File: src/rtl/mini_cpu_pkg.sv
// Shared definitions for the mini multi-cycle CPU: opcodes, FSM states and
// instruction field positions.
package mini_cpu_pkg;

    localparam logic [3:0] OP_NOP  = 4'd0;
    localparam logic [3:0] OP_LDI  = 4'd1;
    localparam logic [3:0] OP_ADD  = 4'd2;
    localparam logic [3:0] OP_SUB  = 4'd3;
    localparam logic [3:0] OP_AND  = 4'd4;
    localparam logic [3:0] OP_OR   = 4'd5;
    localparam logic [3:0] OP_XOR  = 4'd6;
    localparam logic [3:0] OP_BEQZ = 4'd7;
    localparam logic [3:0] OP_JMP  = 4'd8;
    localparam logic [3:0] OP_OUT  = 4'd9;
    localparam logic [3:0] OP_HALT = 4'd15;

    localparam int INSTR_W = 16;
    localparam int FIELD_W = 4;
    localparam int IMM_W   = 8;
    localparam int OPC_LSB = 12;
    localparam int RD_LSB  = 8;
    localparam int RS_LSB  = 4;
    localparam int RT_LSB  = 0;
    localparam int IMM_LSB = 0;

    typedef enum logic [2:0] {
        ST_FETCH     = 3'd0,
        ST_DECODE    = 3'd1,
        ST_EXECUTE   = 3'd2,
        ST_WRITEBACK = 3'd3,
        ST_HALT      = 3'd4
    } state_e;

    function automatic logic is_alu_op(input logic [3:0] op);
        return (op >= OP_ADD) && (op <= OP_XOR);
    endfunction

endpackage

File: src/rtl/mini_cpu_alu.sv
// Combinational ALU: ADD/SUB/AND/OR/XOR with zero and carry (borrow on SUB).
module mini_cpu_alu
    import mini_cpu_pkg::*;
#(
    parameter int DATA_W = 8
) (
    input  logic [3:0]        opcode,
    input  logic [DATA_W-1:0] a,
    input  logic [DATA_W-1:0] b,
    output logic [DATA_W-1:0] result,
    output logic              zero,
    output logic              carry
);

    logic [DATA_W:0] sum_s;
    logic [DATA_W:0] diff_s;

    assign sum_s  = {1'b0, a} + {1'b0, b};
    assign diff_s = {1'b0, a} - {1'b0, b};

    // Operation select; the extra top bit of diff_s is the unsigned borrow.
    always_comb begin
        result = {DATA_W{1'b0}};
        carry  = 1'b0;
        case (opcode)
            OP_ADD: begin
                result = sum_s[DATA_W-1:0];
                carry  = sum_s[DATA_W];
            end
            OP_SUB: begin
                result = diff_s[DATA_W-1:0];
                carry  = diff_s[DATA_W];
            end
            OP_AND:  result = a & b;
            OP_OR:   result = a | b;
            OP_XOR:  result = a ^ b;
            default: begin
                result = {DATA_W{1'b0}};
                carry  = 1'b0;
            end
        endcase
        zero = (result == {DATA_W{1'b0}});
    end

endmodule

File: src/rtl/mini_cpu_mc.sv
// Multi-cycle CPU core: 4-state instruction sequencer, program counter,
// register file and instruction memory around the mini_cpu_alu datapath.
module mini_cpu_mc
    import mini_cpu_pkg::*;
#(
    parameter int DATA_W     = 8,
    parameter int NREG       = 8,
    parameter int IMEM_DEPTH = 32
) (
    input  logic                          clk,
    input  logic                          reset,
    input  logic                          prog_we,
    input  logic [$clog2(IMEM_DEPTH)-1:0] prog_addr,
    input  logic [15:0]                   prog_data,
    output logic [$clog2(IMEM_DEPTH)-1:0] pc,
    output logic                          halted,
    output logic                          out_valid,
    output logic [DATA_W-1:0]             out_data,
    output logic                          zero_flag,
    output logic                          carry_flag
);

    localparam int RA_W = $clog2(NREG);
    localparam int PC_W = $clog2(IMEM_DEPTH);

    logic [INSTR_W-1:0] imem_q [IMEM_DEPTH];
    logic [DATA_W-1:0]  rf_q   [NREG];

    state_e             state_q, state_d;
    logic [PC_W-1:0]    pc_q, pc_d;
    logic [INSTR_W-1:0] ir_q, ir_d;
    logic [DATA_W-1:0]  op_a_q, op_a_d, op_b_q, op_b_d, rd_val_q, rd_val_d;
    logic [DATA_W-1:0]  res_q, res_d, out_data_q, out_data_d;
    logic               alu_zero_q, alu_zero_d, alu_carry_q, alu_carry_d;
    logic               take_q, take_d, halted_q, halted_d, out_valid_q, out_valid_d;
    logic               zero_flag_q, zero_flag_d, carry_flag_q, carry_flag_d;

    logic [3:0]         opcode_s;
    logic [RA_W-1:0]    rd_s, rs_s, rt_s;
    logic [IMM_W-1:0]   imm_s;
    logic [PC_W-1:0]    target_s;
    logic [DATA_W-1:0]  alu_result_s;
    logic               alu_zero_s, alu_carry_s, rf_we_s;
    logic               unused_ir_s;

    assign opcode_s    = ir_q[OPC_LSB +: FIELD_W];
    assign rd_s        = ir_q[RD_LSB +: RA_W];
    assign rs_s        = ir_q[RS_LSB +: RA_W];
    assign rt_s        = ir_q[RT_LSB +: RA_W];
    assign imm_s       = ir_q[IMM_LSB +: IMM_W];
    assign target_s    = imm_s[PC_W-1:0];
    assign unused_ir_s = ^ir_q;

    mini_cpu_alu #(.DATA_W(DATA_W)) u_alu (
        .opcode (opcode_s),
        .a      (op_a_q),
        .b      (op_b_q),
        .result (alu_result_s),
        .zero   (alu_zero_s),
        .carry  (alu_carry_s)
    );

    // Instruction sequencing and datapath next-state; r0 always reads as zero.
    always_comb begin
        state_d      = state_q;
        pc_d         = pc_q;
        ir_d         = ir_q;
        op_a_d       = op_a_q;
        op_b_d       = op_b_q;
        rd_val_d     = rd_val_q;
        res_d        = res_q;
        alu_zero_d   = alu_zero_q;
        alu_carry_d  = alu_carry_q;
        take_d       = take_q;
        zero_flag_d  = zero_flag_q;
        carry_flag_d = carry_flag_q;
        halted_d     = halted_q;
        out_valid_d  = 1'b0;
        out_data_d   = out_data_q;
        rf_we_s      = 1'b0;
        case (state_q)
            ST_FETCH: begin
                ir_d    = imem_q[pc_q];
                state_d = ST_DECODE;
            end
            ST_DECODE: begin
                op_a_d   = (rs_s == {RA_W{1'b0}}) ? {DATA_W{1'b0}} : rf_q[rs_s];
                op_b_d   = (rt_s == {RA_W{1'b0}}) ? {DATA_W{1'b0}} : rf_q[rt_s];
                rd_val_d = (rd_s == {RA_W{1'b0}}) ? {DATA_W{1'b0}} : rf_q[rd_s];
                state_d  = ST_EXECUTE;
            end
            ST_EXECUTE: begin
                res_d       = (opcode_s == OP_LDI) ? DATA_W'(imm_s) : alu_result_s;
                alu_zero_d  = alu_zero_s;
                alu_carry_d = alu_carry_s;
                take_d      = (opcode_s == OP_JMP) ||
                              ((opcode_s == OP_BEQZ) && (rd_val_q == {DATA_W{1'b0}}));
                // Registered here so the pulse lines up with the WRITEBACK cycle.
                out_valid_d = (opcode_s == OP_OUT);
                out_data_d  = (opcode_s == OP_OUT) ? rd_val_q : out_data_q;
                state_d     = ST_WRITEBACK;
            end
            ST_WRITEBACK: begin
                rf_we_s      = (is_alu_op(opcode_s) || (opcode_s == OP_LDI)) &&
                               (rd_s != {RA_W{1'b0}}) && !reset;
                zero_flag_d  = is_alu_op(opcode_s) ? alu_zero_q  : zero_flag_q;
                carry_flag_d = is_alu_op(opcode_s) ? alu_carry_q : carry_flag_q;
                if (opcode_s == OP_HALT) begin
                    state_d  = ST_HALT;
                    halted_d = 1'b1;
                end else begin
                    state_d = ST_FETCH;
                    pc_d    = take_q ? target_s : pc_q + PC_W'(1);
                end
            end
            ST_HALT: state_d = ST_HALT;
            default: state_d = ST_FETCH;
        endcase
    end

    // Control and status registers with synchronous reset.
    always_ff @(posedge clk) begin
        if (reset) begin
            state_q      <= ST_FETCH;
            pc_q         <= {PC_W{1'b0}};
            ir_q         <= {INSTR_W{1'b0}};
            op_a_q       <= {DATA_W{1'b0}};
            op_b_q       <= {DATA_W{1'b0}};
            rd_val_q     <= {DATA_W{1'b0}};
            res_q        <= {DATA_W{1'b0}};
            alu_zero_q   <= 1'b0;
            alu_carry_q  <= 1'b0;
            take_q       <= 1'b0;
            zero_flag_q  <= 1'b0;
            carry_flag_q <= 1'b0;
            halted_q     <= 1'b0;
            out_valid_q  <= 1'b0;
            out_data_q   <= {DATA_W{1'b0}};
        end else begin
            state_q      <= state_d;
            pc_q         <= pc_d;
            ir_q         <= ir_d;
            op_a_q       <= op_a_d;
            op_b_q       <= op_b_d;
            rd_val_q     <= rd_val_d;
            res_q        <= res_d;
            alu_zero_q   <= alu_zero_d;
            alu_carry_q  <= alu_carry_d;
            take_q       <= take_d;
            zero_flag_q  <= zero_flag_d;
            carry_flag_q <= carry_flag_d;
            halted_q     <= halted_d;
            out_valid_q  <= out_valid_d;
            out_data_q   <= out_data_d;
        end
    end

    // Register file write port; contents are not reset.
    always_ff @(posedge clk) begin
        if (rf_we_s) begin
            rf_q[rd_s] <= res_q;
        end
    end

    // Program load port, active in every state including reset.
    always_ff @(posedge clk) begin
        if (prog_we) begin
            imem_q[prog_addr] <= prog_data;
        end
    end

    assign pc         = pc_q;
    assign halted     = halted_q;
    assign out_valid  = out_valid_q;
    assign out_data   = out_data_q;
    assign zero_flag  = zero_flag_q;
    assign carry_flag = carry_flag_q;

endmodule

File: config.mk
export PLATFORM = ihp-sg13g2
export DESIGN_NAME = mini_cpu_mc
export DESIGN_NICKNAME = d
export VERILOG_FILES = /design/src/rtl/mini_cpu_pkg.sv /design/src/rtl/mini_cpu_alu.sv /design/src/rtl/mini_cpu_mc.sv
export SDC_FILE = /design/constraint.sdc
export NUM_CORES = 1
export LEC_CHECK = 0
export BUFFER_PORTS_ARGS = -buffer_cell sg13g2_buf_2
export CORE_MARGIN = 25
export CORE_UTILIZATION = 40
export CTS_CLUSTER_DIAMETER = 60
export DETAILED_ROUTE_END_ITERATION = 8
export GPL_ROUTABILITY_DRIVEN = 0
export HOLD_SLACK_MARGIN = 0.02
export PLACE_DENSITY = 0.63
export SYNTH_ARGS = -nofsm -noshare
export SYNTH_HDL_FRONTEND = slang
export SYNTH_SLANG_ARGS = --single-unit
File: constraint.sdc
create_clock -name clk -period 3.4 [get_ports clk]
set_input_delay 0.85 -clock clk [delete_from_list [all_inputs] [get_ports clk]]
set_output_delay 0.85 -clock clk [all_outputs]
set_load 0.05 [all_outputs]
* Yosys cells after proc, flatten, opt, wreduce, memory -nomap -nowiden
Memories as Yosys holds them, arrays and structs flattened. A register that Yosys moved wholly into a read port is not among the register bits.
Index checks and enable logic that the tools add are counted.
** Word-level totals
- Bits in registers :: 55
- RAM bits :: 576
- Bits of input ports :: 24
- Output and inout port bits :: 17
- Word-level logic and storage cells :: 73
- Memories kept :: 2
** Memories
- imem_q :: words 32, width 16, rd ports 1, clocked after Yosys merged registers in 1, wr ports 1, RTL line mini_cpu_mc.sv:26 : logic [INSTR_W-1:0] imem_q [IMEM_DEPTH];
- rf_q :: words 8, width 8, rd ports 3, clocked after Yosys merged registers in 0, wr ports 1, RTL line mini_cpu_mc.sv:27 : logic [DATA_W-1:0] rf_q [NREG];
** Cells by class
- Add/subtract/negate cells :: 3
- Magnitude comparators :: 2
- Equality and inequality tests :: 14
- Mux-type cells :: 14
- Bitwise gates (word level) :: 5
- Reduce and logical (&&, ||, !) cells :: 19
** Operators with widths (count)
- $pmux W8 S5 :: 1
- $mux W8 :: 4
- $eq A4 B3 Y1 const B :: 4
- $logic_not A8 Y1 :: 2
- $pmux W3 S5 :: 1
- $eq A4 B4 Y1 const B :: 3
- $logic_not A3 Y1 :: 4
- $add A8 B8 Y9 :: 1
- $sub A8 B8 Y9 :: 1
- $and A8 B8 Y8 :: 1
- $eq A4 B2 Y1 const B :: 2
- $or A8 B8 Y8 :: 1
- $reduce_and A2 Y1 :: 4
- $xor A8 B8 Y8 :: 1
- $eq A3 B2 Y1 const B :: 2
- $add A5 B1 Y5 const B :: 1
- $mux W1 :: 5
- $mux W5 :: 1
- $eq A4 B1 Y1 const B :: 1
- $ge A4 B2 Y1 const B :: 1
- $le A4 B3 Y1 const B :: 1
- $logic_and A1 B1 Y1 :: 4
- $eq A3 B1 Y1 const B :: 1
- $eq A3 B3 Y1 const B :: 1
- other kinds (7) :: 9

* Longest topological paths before layout
Gate-level depths: netlist of the first run.
- Depth after elaboration :: 8
- Depth in mapped cells :: 12
- Depth with buffers taken out :: 9

* Hierarchy
Synthesis of the first run repeated with hierarchy kept, for this count alone.
** Unflattened totals
- Cell total of the unflattened synthesis :: 2474
- Area, all modules :: 55824.1 µm²
** By module, submodules not included
- mini_cpu_mc :: times used 1, cells an instance 2260, area an instance 53776.0 µm², sequential area each 29687.2 µm²
- mini_cpu_alu :: times used 1, cells an instance 214, area an instance 2048.1 µm², sequential area each 0.0 µm²

* Worst setup path before layout of the first run
Ideal clock, no wire load.
- Path kind :: in2reg
- Start :: in prog_addr[4]
- End :: mem imem_q[16][10]
- Arrival :: 1.804 ns
- Data required time :: 3.278 ns
- Path slack :: 1.474 ns
- Stages :: 7
- Cell sequence :: buf_1 > nor2b_1 > nand2b_1 > nor2_1 > buf_1 > buf_1 > mux2_1
** RTL lines
- start: declaration :: RTL line mini_cpu_mc.sv:13 : input logic [$clog2(IMEM_DEPTH)-1:0] prog_addr,
- end: declaration :: RTL line mini_cpu_mc.sv:26
No word-level cell before the write port.

* Final worst setup path of the first run
- Start :: reg pc_q[2], in the netlist pc[2]
- End :: out pc[2]
** RTL lines
- start: declaration :: RTL line mini_cpu_mc.sv:30 : logic [PC_W-1:0] pc_q, pc_d;
- start signal: assignment :: RTL line mini_cpu_mc.sv:125 : pc_q <= {PC_W{1'b0}};
- start signal: assignment :: RTL line mini_cpu_mc.sv:141 : pc_q <= pc_d;
- end: declaration :: RTL line mini_cpu_mc.sv:15 : output logic [$clog2(IMEM_DEPTH)-1:0] pc,
No word-level cell between the ends.

==> results.md, run 1 <==
* Clk network pwr share at 35.8%
* Grt Metal4 use at 0.0307%
* Clock latency on the worst-skew pair at 0.34 ns
* Die area at 0.175 mm²
* Largest net degree at the start of global routing at 17
* Switch share at 17.1%
* Fin. max-slew vios at 0
* CTS Sinks at 606
* CTS tree: done
* Max Clk Rate at 0.412 GHz
* H-tree levels at 4
* Share of layout cells above drive strength 1 at 7.21%
* First-pass GRT wire length at 157000 µm
* Tap cell count at 0
* Status: finished, violations left
* Total of cells resized after clock tree synthesis at 0
* WL per Instance at 33.5 µm
* GR Util All Layers at 7.59%
* Synth warnings at 2
* Reg area at 0.0297 mm²
* Antenna cells at 0
* Data required, critical path at 2.55 ns
* Die width at 419 µm
* Utilization after layout at 47.7%
* Hold wc startpoint: out_data[0]$_SDFFE_PP0P_
* GRT busiest layer: Metal2
* Combinational share of power at 8.7%
* Vias at 19100
* Core Footprint at 0.135 mm²
* Setup Fix Bufs, Post-CTS at 0
* Final Cycle Share at 71.3%
* Worst VDD drop at 0.0117 V
* Sequential share of power at 55.6%
* Fill count at 7389
* Syn Inst Count at 2311
* Setup TNS at 0 ns
* Post-synth top flop: dfrbpq_1
* Worst-Margin Slew at 0.761 ns
* Drt pass-1 iters at 5
* Internal power at 17.3 mW
* DRC at 0
* Die height at 419 µm
* Unrepaired setup endpoints after global routing: false
* Starting Density at 40.3%
* Clk root buf: buf_16
* Metal3 Usage GRT at 12.5%
* Min-delay worst type: flip-flop to flip-flop
* Critical-path maximum fanout at 8
* Sequential share of the synthesized area at 54.6%
* WP data arrival at 1.58 ns
* Violated checks: max-fanout violations
* Total gr overflow at 0
* Clk slew on worst S/H paths at 0.02 ns
* Vias in the first global route at 20500
* Final net count at 3075
* Metal4 wire len at 1730 µm
* Final setup viols at 0
* Metal2 WL at 55200 µm
* Row cnt at 97
* Crit path launch type: flip-flop
* Critical R2R Launch: pc[0]$_SDFFE_PP0P_
* Flip-flop and latch count after synthesis at 606
* Psw at 3.55 mW
* ANT nets after route at 0
* Total Wirelength at 104000 µm
* Metal3 wire length at 46800 µm
* Initial antenna violation count at 0
* Routing usage on Metal2 at 18.3%
* Layout Area Growth over Synthesis at 18.3%
* Max-fanout violation count at 1
* Relative slew slack at 69.6%
* Worst setup EP type: output pin
* Post-DP HPWL at 77900 µm
* CTS buffer count at 104
* CP startpoint: pc[2]$_SDFFE_PP0P_
* Port Buf Inserts at 39
* I/O pins at 41
* Final worst path period need at 2.43 ns
* Deepest clock path buffer count at 3
* Final Hold Viols at 0
* Crit Path Category: flip-flop to output pin
* Syn Std Cell Area at 0.0544 mm²
* Vias per cell at 6.18
* Distinct cells, synth at 39
* Max-Cap Viols at 0
* Lkg Pwr at 4850 nW
* Iteration-0 DRC Markers at 857
* Hold buffer count at CTS at 0
* Multi-input gate area at 0.0221 mm²
* Mapped Avg Cell Area at 23.5 µm²
* Power Density at 324 mW/mm²
* Post-route clock skew at 0.0112 ns
Yosys cell counts, types with 2 or more instances:
| master | number | area (µm²) |
|---|---|---|
| and4_1 | 2 | 29.0 |
| buf_2 | 36 | 327 |
| nand2b_1 | 33 | 299 |
| a22oi_1 | 17 | 184 |
| a21oi_1 | 130 | 1180 |
| and3_1 | 3 | 38.1 |
| nand4_1 | 6 | 65.3 |
| inv_2 | 2 | 14.5 |
| nand2_1 | 81 | 588 |
| xnor2_1 | 7 | 102 |
| o21ai_1 | 80 | 726 |
| nor4_1 | 3 | 32.7 |
| nor3_1 | 44 | 399 |
| dfrbpq_1 | 606 | 29700 |
| or3_1 | 2 | 25.4 |
| nand3b_1 | 2 | 25.4 |
| a221oi_1 | 29 | 421 |
| nand3_1 | 28 | 254 |
| buf_8 | 14 | 330 |
| or2_1 | 7 | 63.5 |
| nand2_2 | 2 | 21.8 |
| nor2b_1 | 73 | 662 |
| buf_4 | 5 | 72.6 |
| xor2_1 | 6 | 87.1 |
| and2_1 | 17 | 154 |
| mux4_1 | 147 | 5600 |
| a21o_1 | 4 | 50.8 |
| inv_1 | 13 | 70.8 |
| buf_16 | 2 | 90.7 |
| buf_1 | 228 | 1650 |
| nor2_1 | 111 | 806 |
| mux2_1 | 564 | 10200 |
power by group through the flow:
stage	logic (mW)	clock network, mW	registers, mW
finish	1.80	7.45	11.6
floorplan	1.47	0	11.5
global route	1.97	7.77	11.7
global placement	1.75	0	11.6
CTS	1.81	7.50	11.6
detailed placement	1.79	0	11.6
worst max-delay path, cell delays in order, from the launching register on:
cell	delay [ns]
dfrbpq_1	0.34
buf_1	0.30
buf_1	0.35
buf_2	0.24
per-stage QoR:
stage / instance area (µm²) / cells / setup slack [ns] / power, mW / hold slack (ns)
after floorplan: 58800 / 2916 / 1.47 / 12.9 / 0.272
after global placement: 58800 / 2945 / 0.868 / 13.3 / 0.291
after detailed placement: 58800 / 2945 / 0.845 / 13.4 / 0.292
after CTS: 64300 / 3094 / 0.871 / 20.9 / 0.300
after global routing: 64300 / 3094 / 0.774 / 21.4 / 0.314
final: 64300 / 3094 / 0.975 / 20.8 / 0.297
worst paths after layout:
path / cells after the start / endpoint / slack (ns)
worst max register to register: 10 / ir_q[15]$_SDFFE_PP0P_ / 1.11
worst max-delay path: 3 / pc[2] / 0.97
worst min register to register: 2 / out_data[0]$_SDFFE_PP0P_ / 0.30
worst min-delay path: 2 / out_data[0]$_SDFFE_PP0P_ / 0.30
state kept, by name (all words and copies together) (netlist names), 3 cells and up:
name,count
rf_q,56
op_a_q,8
state_q,3
pc,5
res_q,8
out_data,8
imem_q,480
rd_val_q,8
op_b_q,8
ir_q,15
layer usage:
layer,vias up,part of all wire (%)
Metal4,0,1.7
Metal2,8997,53
Metal3,258,45
Metal1,9856,-
Metal5,-,0
logic make-up after synthesis:
logic type	Yosys count	synth area share (%)
muxes	712	29.1
DFF	606	54.6
and+or+nand+nor	417	6.46
buffers and inverters	301	4.73
AOI/OAI and AO/OA	261	4.74
xor gates and xnor gates	13	0.347
other	1	0.0133
layout make-up:
class                   count  share of cell area (%)
flip-flops and latches    606                    46.1
repair buffers            314                    3.82
clock inverters            29                   0.322
clock buffers             120                    8.33
inverters                  16                   0.149
tie cells                 606                    6.84
multi-input cells        1403                    34.4
placed cells by master (no fill, tap or decap), drive strengths merged, types with 17 or more instances in the layout:
cell / n
dfrbpq: 606
tiehi: 606
mux2: 565
buf: 434
mux4: 147
a21oi: 130
nor2: 111
nand2: 83
o21ai: 80
nor2b: 73
nor3: 45
inv: 45
nand2b: 33
a221oi: 29
nand3: 28
and2: 17
a22oi: 17
(Power assumes the default switching activity.)
==> inputs of run 2 (changes only) <==
- ABC_AREA: unset -> 1
- PLACE_DENSITY: 0.63 -> 0.65
- clock period: 3.4 -> 2.2 ns (I/O delays scaled with it)
==> run 2 against run 1 <==
  * The run still ends with max-fanout violations unresolved
  * Routed wire length up 18%
  * Total power grew 53%
  * Clock skew grew 0.0057 ns
  * Die area fell by 1.0%
  * Synthesized area fell by 1.2%
  * Combinational power is 36% higher
  * Register-to-register slack worse by 0.82 ns
  * Sequential power rose by 53%
  * Clock-buffer cell count up 3
  * Global-route usage increased by 1.5 points
  * Hold slack got worse by 0.014 ns
  * Critical endpoint unchanged
==> results.md, run 2 <==
* H-tree levels at 4 (unchanged)
* Data required, critical path at 1.65 ns (-0.90 ns)
* Routing usage on Metal2 at 21.7% (+3.4 points)
* Final net count at 4365 (+42%)
* Setup Fix Bufs, Post-CTS at 0 (unchanged)
* Post-synth top flop: dfrbpq_1
* Commonest non-fill, non-tap cells in the layout: 721 x o21ai_1, 714 x nand2_1, 606 x dfrbpq_1, 606 x tiehi, 373 x buf_1
* Min-delay worst type: flip-flop to flip-flop
* ANT nets after route at 0 (unchanged)
* Worst VDD drop at 0.0154 V (+31%)
* Vias in the first global route at 25400 (+24%)
* Fin. max-slew vios at 0 (unchanged)
* Cell with the most instances after synthesis: o21ai_1
* Metal2 WL at 61600 µm (+11%)
* DP Area at 0.0597 mm² (+1.7%)
* Critical Path Max Stage Delay at 0.24 ns (-0.11 ns)
* Setup TNS at 0 ns (unchanged)
* Violated checks: max-fanout violations
* Crit Path Category: flip-flop to output pin
* Flip-flop and latch count after synthesis at 606 (unchanged)
* CTS buffer count at 105 (+0.96%)
* Total of cells resized after clock tree synthesis at 0 (unchanged)
* Internal power at 26.0 mW (+51%)
* Sequential share of the synthesized area at 55.2% (+0.65 points)
* Port Buf Inserts at 39 (unchanged)
* Worst path top cell family by delay: buffers and inverters
* Mapped Avg Cell Area at 15.6 µm² (-34%)
* Final Hold Viols at 0 (unchanged)
* Hold Crit Depth at 2 (unchanged)
* Grt Metal4 use at 0.131% (+0.10 points)
* Worst path cell trace: buf_2, buf_1, buf_1, buf_2
* Iteration-0 DRC Markers at 1681 (+96%)
* R2R depth at 10 (unchanged)
* Total gr overflow at 0 (unchanged)
* Final setup viols at 0 (unchanged)
* GRT busiest layer: Metal2
* Sequential share of power at 55.7% (about the same)
* Crit path launch type: flip-flop
* CP bufs+invs at 4 (+1)
* Post-DP HPWL at 93000 µm (+19%)
* Critical R2R Launch: pc[2]$_SDFFE_PP0P_
* Unrepaired setup endpoints after global routing: false
* Drt pass-1 iters at 5 (unchanged)
* Pwr Total at 31.8 mW (+53%)
* Most flops, register: imem_q
* Deepest clock path buffer count at 3 (unchanged)
* Vias at 26000 (+36%)
* Share of the synthesized area in the top cell type at 55.2% (+0.65 points)
* Worst setup margin at 0.217 ns (-0.758 ns)
* Final worst path period need at 1.98 ns
* Die width at 417 µm (-0.51%)
* Inst Count DP at 4234 (+44%)
* Dpl ws at 0.253 ns (-0.591 ns)
* Metal3 wire length at 55400 µm (+18%)
* Share of layout cells above drive strength 1 at 6.88% (-0.33 points)
* Synth warnings at 2 (unchanged)
* Utilization after layout at 49.3% (+1.6 points)
* Clk root buf: buf_16
* CTS Sinks at 606 (unchanged)
* Top flop regs: imem_q x480, rf_q x56, ir_q x15
* Clk slew on worst S/H paths at 0.02 ns (about the same)
* Lkg Pwr at 4550 nW (-6.0%)
* I/O pins at 41 (unchanged)
* Distinct cells, synth at 31 (-21%)
* DRC at 0 (unchanged)
* Most common cell after layout, fill and taps aside: o21ai_1
* CP startpoint: pc[2]$_SDFFE_PP0P_
* Core Footprint at 0.133 mm² (-1.7%)
* Clk network pwr share at 36.6% (+0.8 points)
* Metal4 wire len at 5090 µm (+200%)
* Metal3 Usage GRT at 15.0% (+2.5 points)
* WP data arrival at 1.43 ns (-0.15 ns)
* Vias per cell at 5.93 (-4.0%)
* Max reg flops at 480 (unchanged)
* Largest net degree at the start of global routing at 17 (unchanged)
* Max-Cap Viols at 0 (unchanged)
* Die area at 0.174 mm² (-1.0%)
* First-pass GRT wire length at 182000 µm (+16%)
* Worst-Margin Slew at 0.448 ns (-0.314 ns)
* Worst setup EP type: output pin
* Post-route clock skew at 0.0169 ns (+0.00565 ns)
* Syn Std Cell Area at 0.0538 mm² (-1.2%)
* Hold wc startpoint: alu_zero_q$_SDFFE_PP0P_
* Most frequent cells after synthesis: 721 x o21ai_1, 714 x nand2_1, 606 x dfrbpq_1
* Total Wirelength at 122000 µm (+18%)
* Power Density at 487 mW/mm² (+50%)
* Cell taking the most area after synthesis: dfrbpq_1
* Relative slew slack at 82.1% (+13 points)
* WL per Instance at 27.8 µm (-17%)
* CTS tree: done
* Initial antenna violation count at 0 (unchanged)
* Reg2reg end: ir_q[0]$_SDFFE_PP0P_
* Final Cycle Share at 90.1%
* Final non-filler cell area at 0.0654 mm² (+1.6%)
* Hold buffer count at CTS at 0 (unchanged)
* Status: finished, violations left
* Switch share at 18.3% (+1.2 points)
* Combinational share of power at 7.7% (-1.0 points)
* Layout Cells excl Fill at 4388 (+42%)
* Starting Density at 40.5% (+0.21 points)
* Die height at 417 µm (-0.51%)
* Critical-path maximum fanout at 8 (unchanged)
* Layout Area Growth over Synthesis at 21.6%
* Psw at 5.82 mW (+64%)
* Hold slack at 0.283 ns (-0.0142 ns)
* Max-fanout violation count at 1 (unchanged)
* Row cnt at 96 (-1.0%)
* Largest cells by area after synthesis: dfrbpq_1 55%, o21ai_1 12%, nand2_1 9.6%, a21oi_1 4.4%, buf_1 3.5%
* Max Clk Rate at 0.504 GHz
* Hold Path Sink: zero_flag$_SDFFE_PP0P_
* Clock latency on the worst-skew pair at 0.35 ns (about the same)
* Syn Inst Count at 3439 (+49%)
* GR Util All Layers at 9.05% (+1.5 points)
* Worst path slowest cell: dfrbpq_1
* Antenna cells at 0 (unchanged)
* Tap cell count at 0 (unchanged)
* R2r setup slk at 0.29 ns (-0.82 ns)
==> run 2: power by group through the flow <==
stage / clock network [mW] / logic, mW / registers, mW
2_1_floorplan: 0 / 1.77 / 17.6
3_3_place_gp: 0 / 2.33 / 17.8
3_5_place_dp: 0 / 2.41 / 17.8
4_1_cts: 11.7 / 2.42 / 17.7
5_1_grt: 12.1 / 2.78 / 17.8
6_report: 11.7 / 2.45 / 17.7
==> run 2: cell families (layout without fill, tap and decap cells) <==
kind of cell	Yosys count	count (layout)	synth area share, %
xor+xnor	7	7	0.189
simple gates	1125	1125	16.6
other cells	1	606	0.0135
buf+inv	532	876	6.79
flops	606	606	55.2
compound gates	1135	1135	20.1
mux	33	33	1.11
==> run 2: worst register-to-register path: cells and delay by family, from the launching register on <==
| kind | cells | stage delay [ns] |
|---|---|---|
| flops | 1 | 0.22 |
| buf+inv | 4 | 0.69 |
| compound gates | 4 | 0.51 |
| simple gates | 2 | 0.33 |
==> run 2: cell type report <==
| class | instances | area (µm²) |
|---|---|---|
| Inverter | 221 | 1210 |
| Fill cell | 7727 | 67300 |
| Sequential cell | 606 | 29700 |
| Multi-Input combinational cell | 2300 | 20400 |
| Tie cell | 606 | 4400 |
| Timing Repair Buffer | 501 | 4030 |
| Clock inverter | 31 | 216 |
| Clock buffer | 123 | 5430 |
==> run 2: worst max-delay path by stage <==
| stage | slack [ns] | end | depth (start not counted) |
|---|---|---|---|
| after floorplan | 0.69 | ir_q[12]$_SDFFE_PP0P_ | 8 |
| after global placement | 0.26 | imem_q[25][5]$_DFFE_PP_ | 6 |
| after detailed placement | 0.25 | imem_q[25][1]$_DFFE_PP_ | 6 |
| after CTS | 0.19 | pc[2] | 4 |
| after global routing | 0.11 | pc[2] | 4 |
| final | 0.22 | pc[2] | 4 |
==> run 2: metal layers <==
layer	vias to the layer above	part of all wire [%]
Metal3	702	45
Metal1	13300	-
Metal2	12000	50
Metal4	9	4.2
Metal5	-	0.054
==> inputs of run 3 (changes only) <==
==> constraint.sdc (replaced) <==
create_clock -name clk -period 2.2 [get_ports clk]
set_input_delay 0.55 -clock clk [delete_from_list [all_inputs] [get_ports clk]]
set_output_delay 0.55 -clock clk [all_outputs]
set_load 0.1 [all_outputs]
==> run 3 against run 2 <==
  * Non-clock buffer count increased by 3
  * Critical path type unchanged
  * Routed wire length decreased by 0.48%
  * Sequential share of layout area decreased by 0.11 points
  * Die area unchanged
  * The flow still finishes with violations (max-fanout violations)
  * Sequential cell count unchanged
  * Via count increased by 0.55%
  * Highest routed layer unchanged
==> results.md, run 3 (same netlist as run 2, synthesis figures left out) <==
* Post-DP HPWL at 91700 µm (-1.4%)
* Worst path slowest cell: buf_1
* R2r setup slk at 0.27 ns (-0.02 ns)
* Final net count at 4370 (+0.11%)
* Max-Cap Viols at 0 (unchanged)
* CP bufs+invs at 3 (-1)
* Crit Path Category: flip-flop to output pin
* CP startpoint: pc[1]$_SDFFE_PP0P_
* Clk slew on worst S/H paths at 0.02 ns (about the same)
* Top flop regs: imem_q x480, rf_q x56, ir_q x15
* Most common cell after layout, fill and taps aside: o21ai_1
* Min-delay worst type: flip-flop to flip-flop
* Die area at 0.174 mm² (unchanged)
* Final worst path period need at 2.07 ns (+0.0867 ns)
* First-pass GRT wire length at 181000 µm (-0.32%)
* Max reg flops at 480 (unchanged)
* Final Cycle Share at 94.1% (+3.9 points)
* Unrepaired setup endpoints after global routing: false
* Max-fanout violation count at 1 (unchanged)
* Clk root buf: buf_16
* Setup Fix Bufs, Post-CTS at 0 (unchanged)
* Vias per cell at 5.96 (+0.42%)
* Most frequent CP cell: buf_1
* Share of layout cells above drive strength 1 at 6.99% (+0.10 points)
* Commonest non-fill, non-tap cells in the layout: 721 x o21ai_1, 714 x nand2_1, 606 x dfrbpq_1, 606 x tiehi, 378 x buf_1
* Hold Crit Depth at 2 (unchanged)
* Total Wirelength at 122000 µm (-0.48%)
* Violated checks: max-fanout violations
* Core Footprint at 0.133 mm² (unchanged)
* Largest net degree at the start of global routing at 17 (unchanged)
* Fin. max-slew vios at 0 (unchanged)
* Drt pass-1 iters at 5 (unchanged)
* ANT nets after route at 0 (unchanged)
* CTS buffer count at 107 (+1.9%)
* Deepest clock path buffer count at 3 (unchanged)
* Total gr overflow at 0 (unchanged)
* Utilization after layout at 49.4% (+0.12 points)
* Port Buf Inserts at 39 (unchanged)
* Critical-path maximum fanout at 8 (unchanged)
* R2R depth at 11 (+1)
* Pwr Total at 32.1 mW (+0.76%)
* Max Clk Rate at 0.483 GHz (-4.2%)
* Relative slew slack at 81.7% (-0.47 points)
* Crit path launch type: flip-flop
* Starting Density at 40.5% (unchanged)
* H-tree levels at 4 (unchanged)
* Worst setup margin at 0.130 ns (-0.0867 ns)
* Reg2reg end: ir_q[5]$_SDFFE_PP0P_
* Antenna cells at 0 (unchanged)
* Worst-Margin Slew at 0.460 ns (+0.0119 ns)
* Worst VDD drop at 0.00969 V (-37%)
* Dpl ws at 0.263 ns (+0.00918 ns)
* Layout Area Growth over Synthesis at 21.9%
* Tap cell count at 0 (unchanged)
* Vias at 26200 (+0.55%)
* Lkg Pwr at 4550 nW (-0.14%)
* Status: finished, violations left
* CTS tree: done
* Final setup viols at 0 (unchanged)
* Vias in the first global route at 25500 (+0.67%)
* Total of cells resized after clock tree synthesis at 0 (unchanged)
* Data required, critical path at 1.65 ns (about the same)
* Row cnt at 96 (unchanged)
* WL per Instance at 27.7 µm (-0.61%)
* End of the critical path: pc[1]
* Critical Path Max Stage Delay at 0.35 ns (+0.11 ns)
* Die width at 417 µm (unchanged)
* Clock latency on the worst-skew pair at 0.37 ns (+0.02 ns)
* WP depth at 3 (-1)
* CTS Sinks at 606 (unchanged)
* Most flops, register: imem_q
* DRC at 0 (unchanged)
* Iteration-0 DRC Markers at 1698 (+1.0%)
* Critical R2R Launch: pc[1]$_SDFFE_PP0P_
* Post-route clock skew at 0.0423 ns (+0.0255 ns)
* Hold buffer count at CTS at 0 (unchanged)
* Power Density at 489 mW/mm² (+0.52%)
* I/O pins at 41 (unchanged)
* Worst setup EP type: output pin
* Worst path top cell family by delay: buffers and inverters
* Initial antenna violation count at 0 (unchanged)
* Setup TNS at 0 ns (unchanged)
* Die height at 417 µm (unchanged)
* Final Hold Viols at 0 (unchanged)
* Worst path cell trace: buf_1, buf_1, buf_2
* GR Util All Layers at 8.99% (-0.057 points)
* WP data arrival at 1.52 ns (+0.09 ns)
run 3: power breakdown:
| part | internal (mW) | total (mW) | switching (mW) |
|---|---|---|---|
| Clock | 8.11 | 11.9 | 3.77 |
| Combinational | 0.933 | 2.47 | 1.54 |
| Sequential | 17.1 | 17.7 | 0.580 |
run 3: final cells by class:
cell class / count / area [µm²]
Clock buffer: 126 / 5540
Clock inverter: 31 / 227
Fill cell: 7701 / 67200
Inverter: 221 / 1210
Multi-Input combinational cell: 2300 / 20400
Sequential cell: 606 / 29700
Tie cell: 606 / 4400
Timing Repair Buffer: 504 / 4060
run 3: how the worst min path moves through the flow:
| stage | slack, ns | end | from |
|---|---|---|---|
| 3_5_place_dp | 0.27 | carry_flag$_SDFFE_PP0P_ | alu_carry_q$_SDFFE_PP0P_ |
| 6_report | 0.28 | carry_flag$_SDFFE_PP0P_ | alu_carry_q$_SDFFE_PP0P_ |
| 5_1_grt | 0.29 | imem_q[26][1]$_DFFE_PP_ | imem_q[26][1]$_DFFE_PP_ |
| 4_1_cts | 0.28 | carry_flag$_SDFFE_PP0P_ | alu_carry_q$_SDFFE_PP0P_ |
| 3_3_place_gp | 0.27 | imem_q[22][7]$_DFFE_PP_ | imem_q[22][7]$_DFFE_PP_ |
| 2_1_floorplan | 0.26 | state_q[0]$_SDFF_PP0_ | state_q[0]$_SDFF_PP0_ |
run 3: metrics by stage:
stage	area, µm²	std cells	hold slack, ns
2_1_floorplan	58200	4044	0.263
3_3_place_gp	59800	4237	0.274
3_5_place_dp	59800	4237	0.275
4_1_cts	65500	4394	0.283
5_1_grt	65500	4394	0.295
6_report	65500	4394	0.282
run 3: routing by layer:
layer / GRT usage [%] / wire, µm / vias to the layer above
Metal3: 15.0 / 55700 / 747
Metal1: - / - / 13300
Metal2: 21.5 / 60500 / 12100
Metal5: 0 / 59 / -
Metal4: 0.0388 / 5270 / 19
run 3: worst reg2reg max path: stages (launching register included):
cell	delay, ns
dfrbpq_1	0.29
nand2_1	0.18
buf_1	0.16
inv_1	0.11
buf_2	0.19
a22oi_1	0.11
nand4_1	0.07
a21oi_1	0.12
nand3b_1	0.24
a21oi_1	0.21
a21oi_1	0.07
nor2_1	0.06
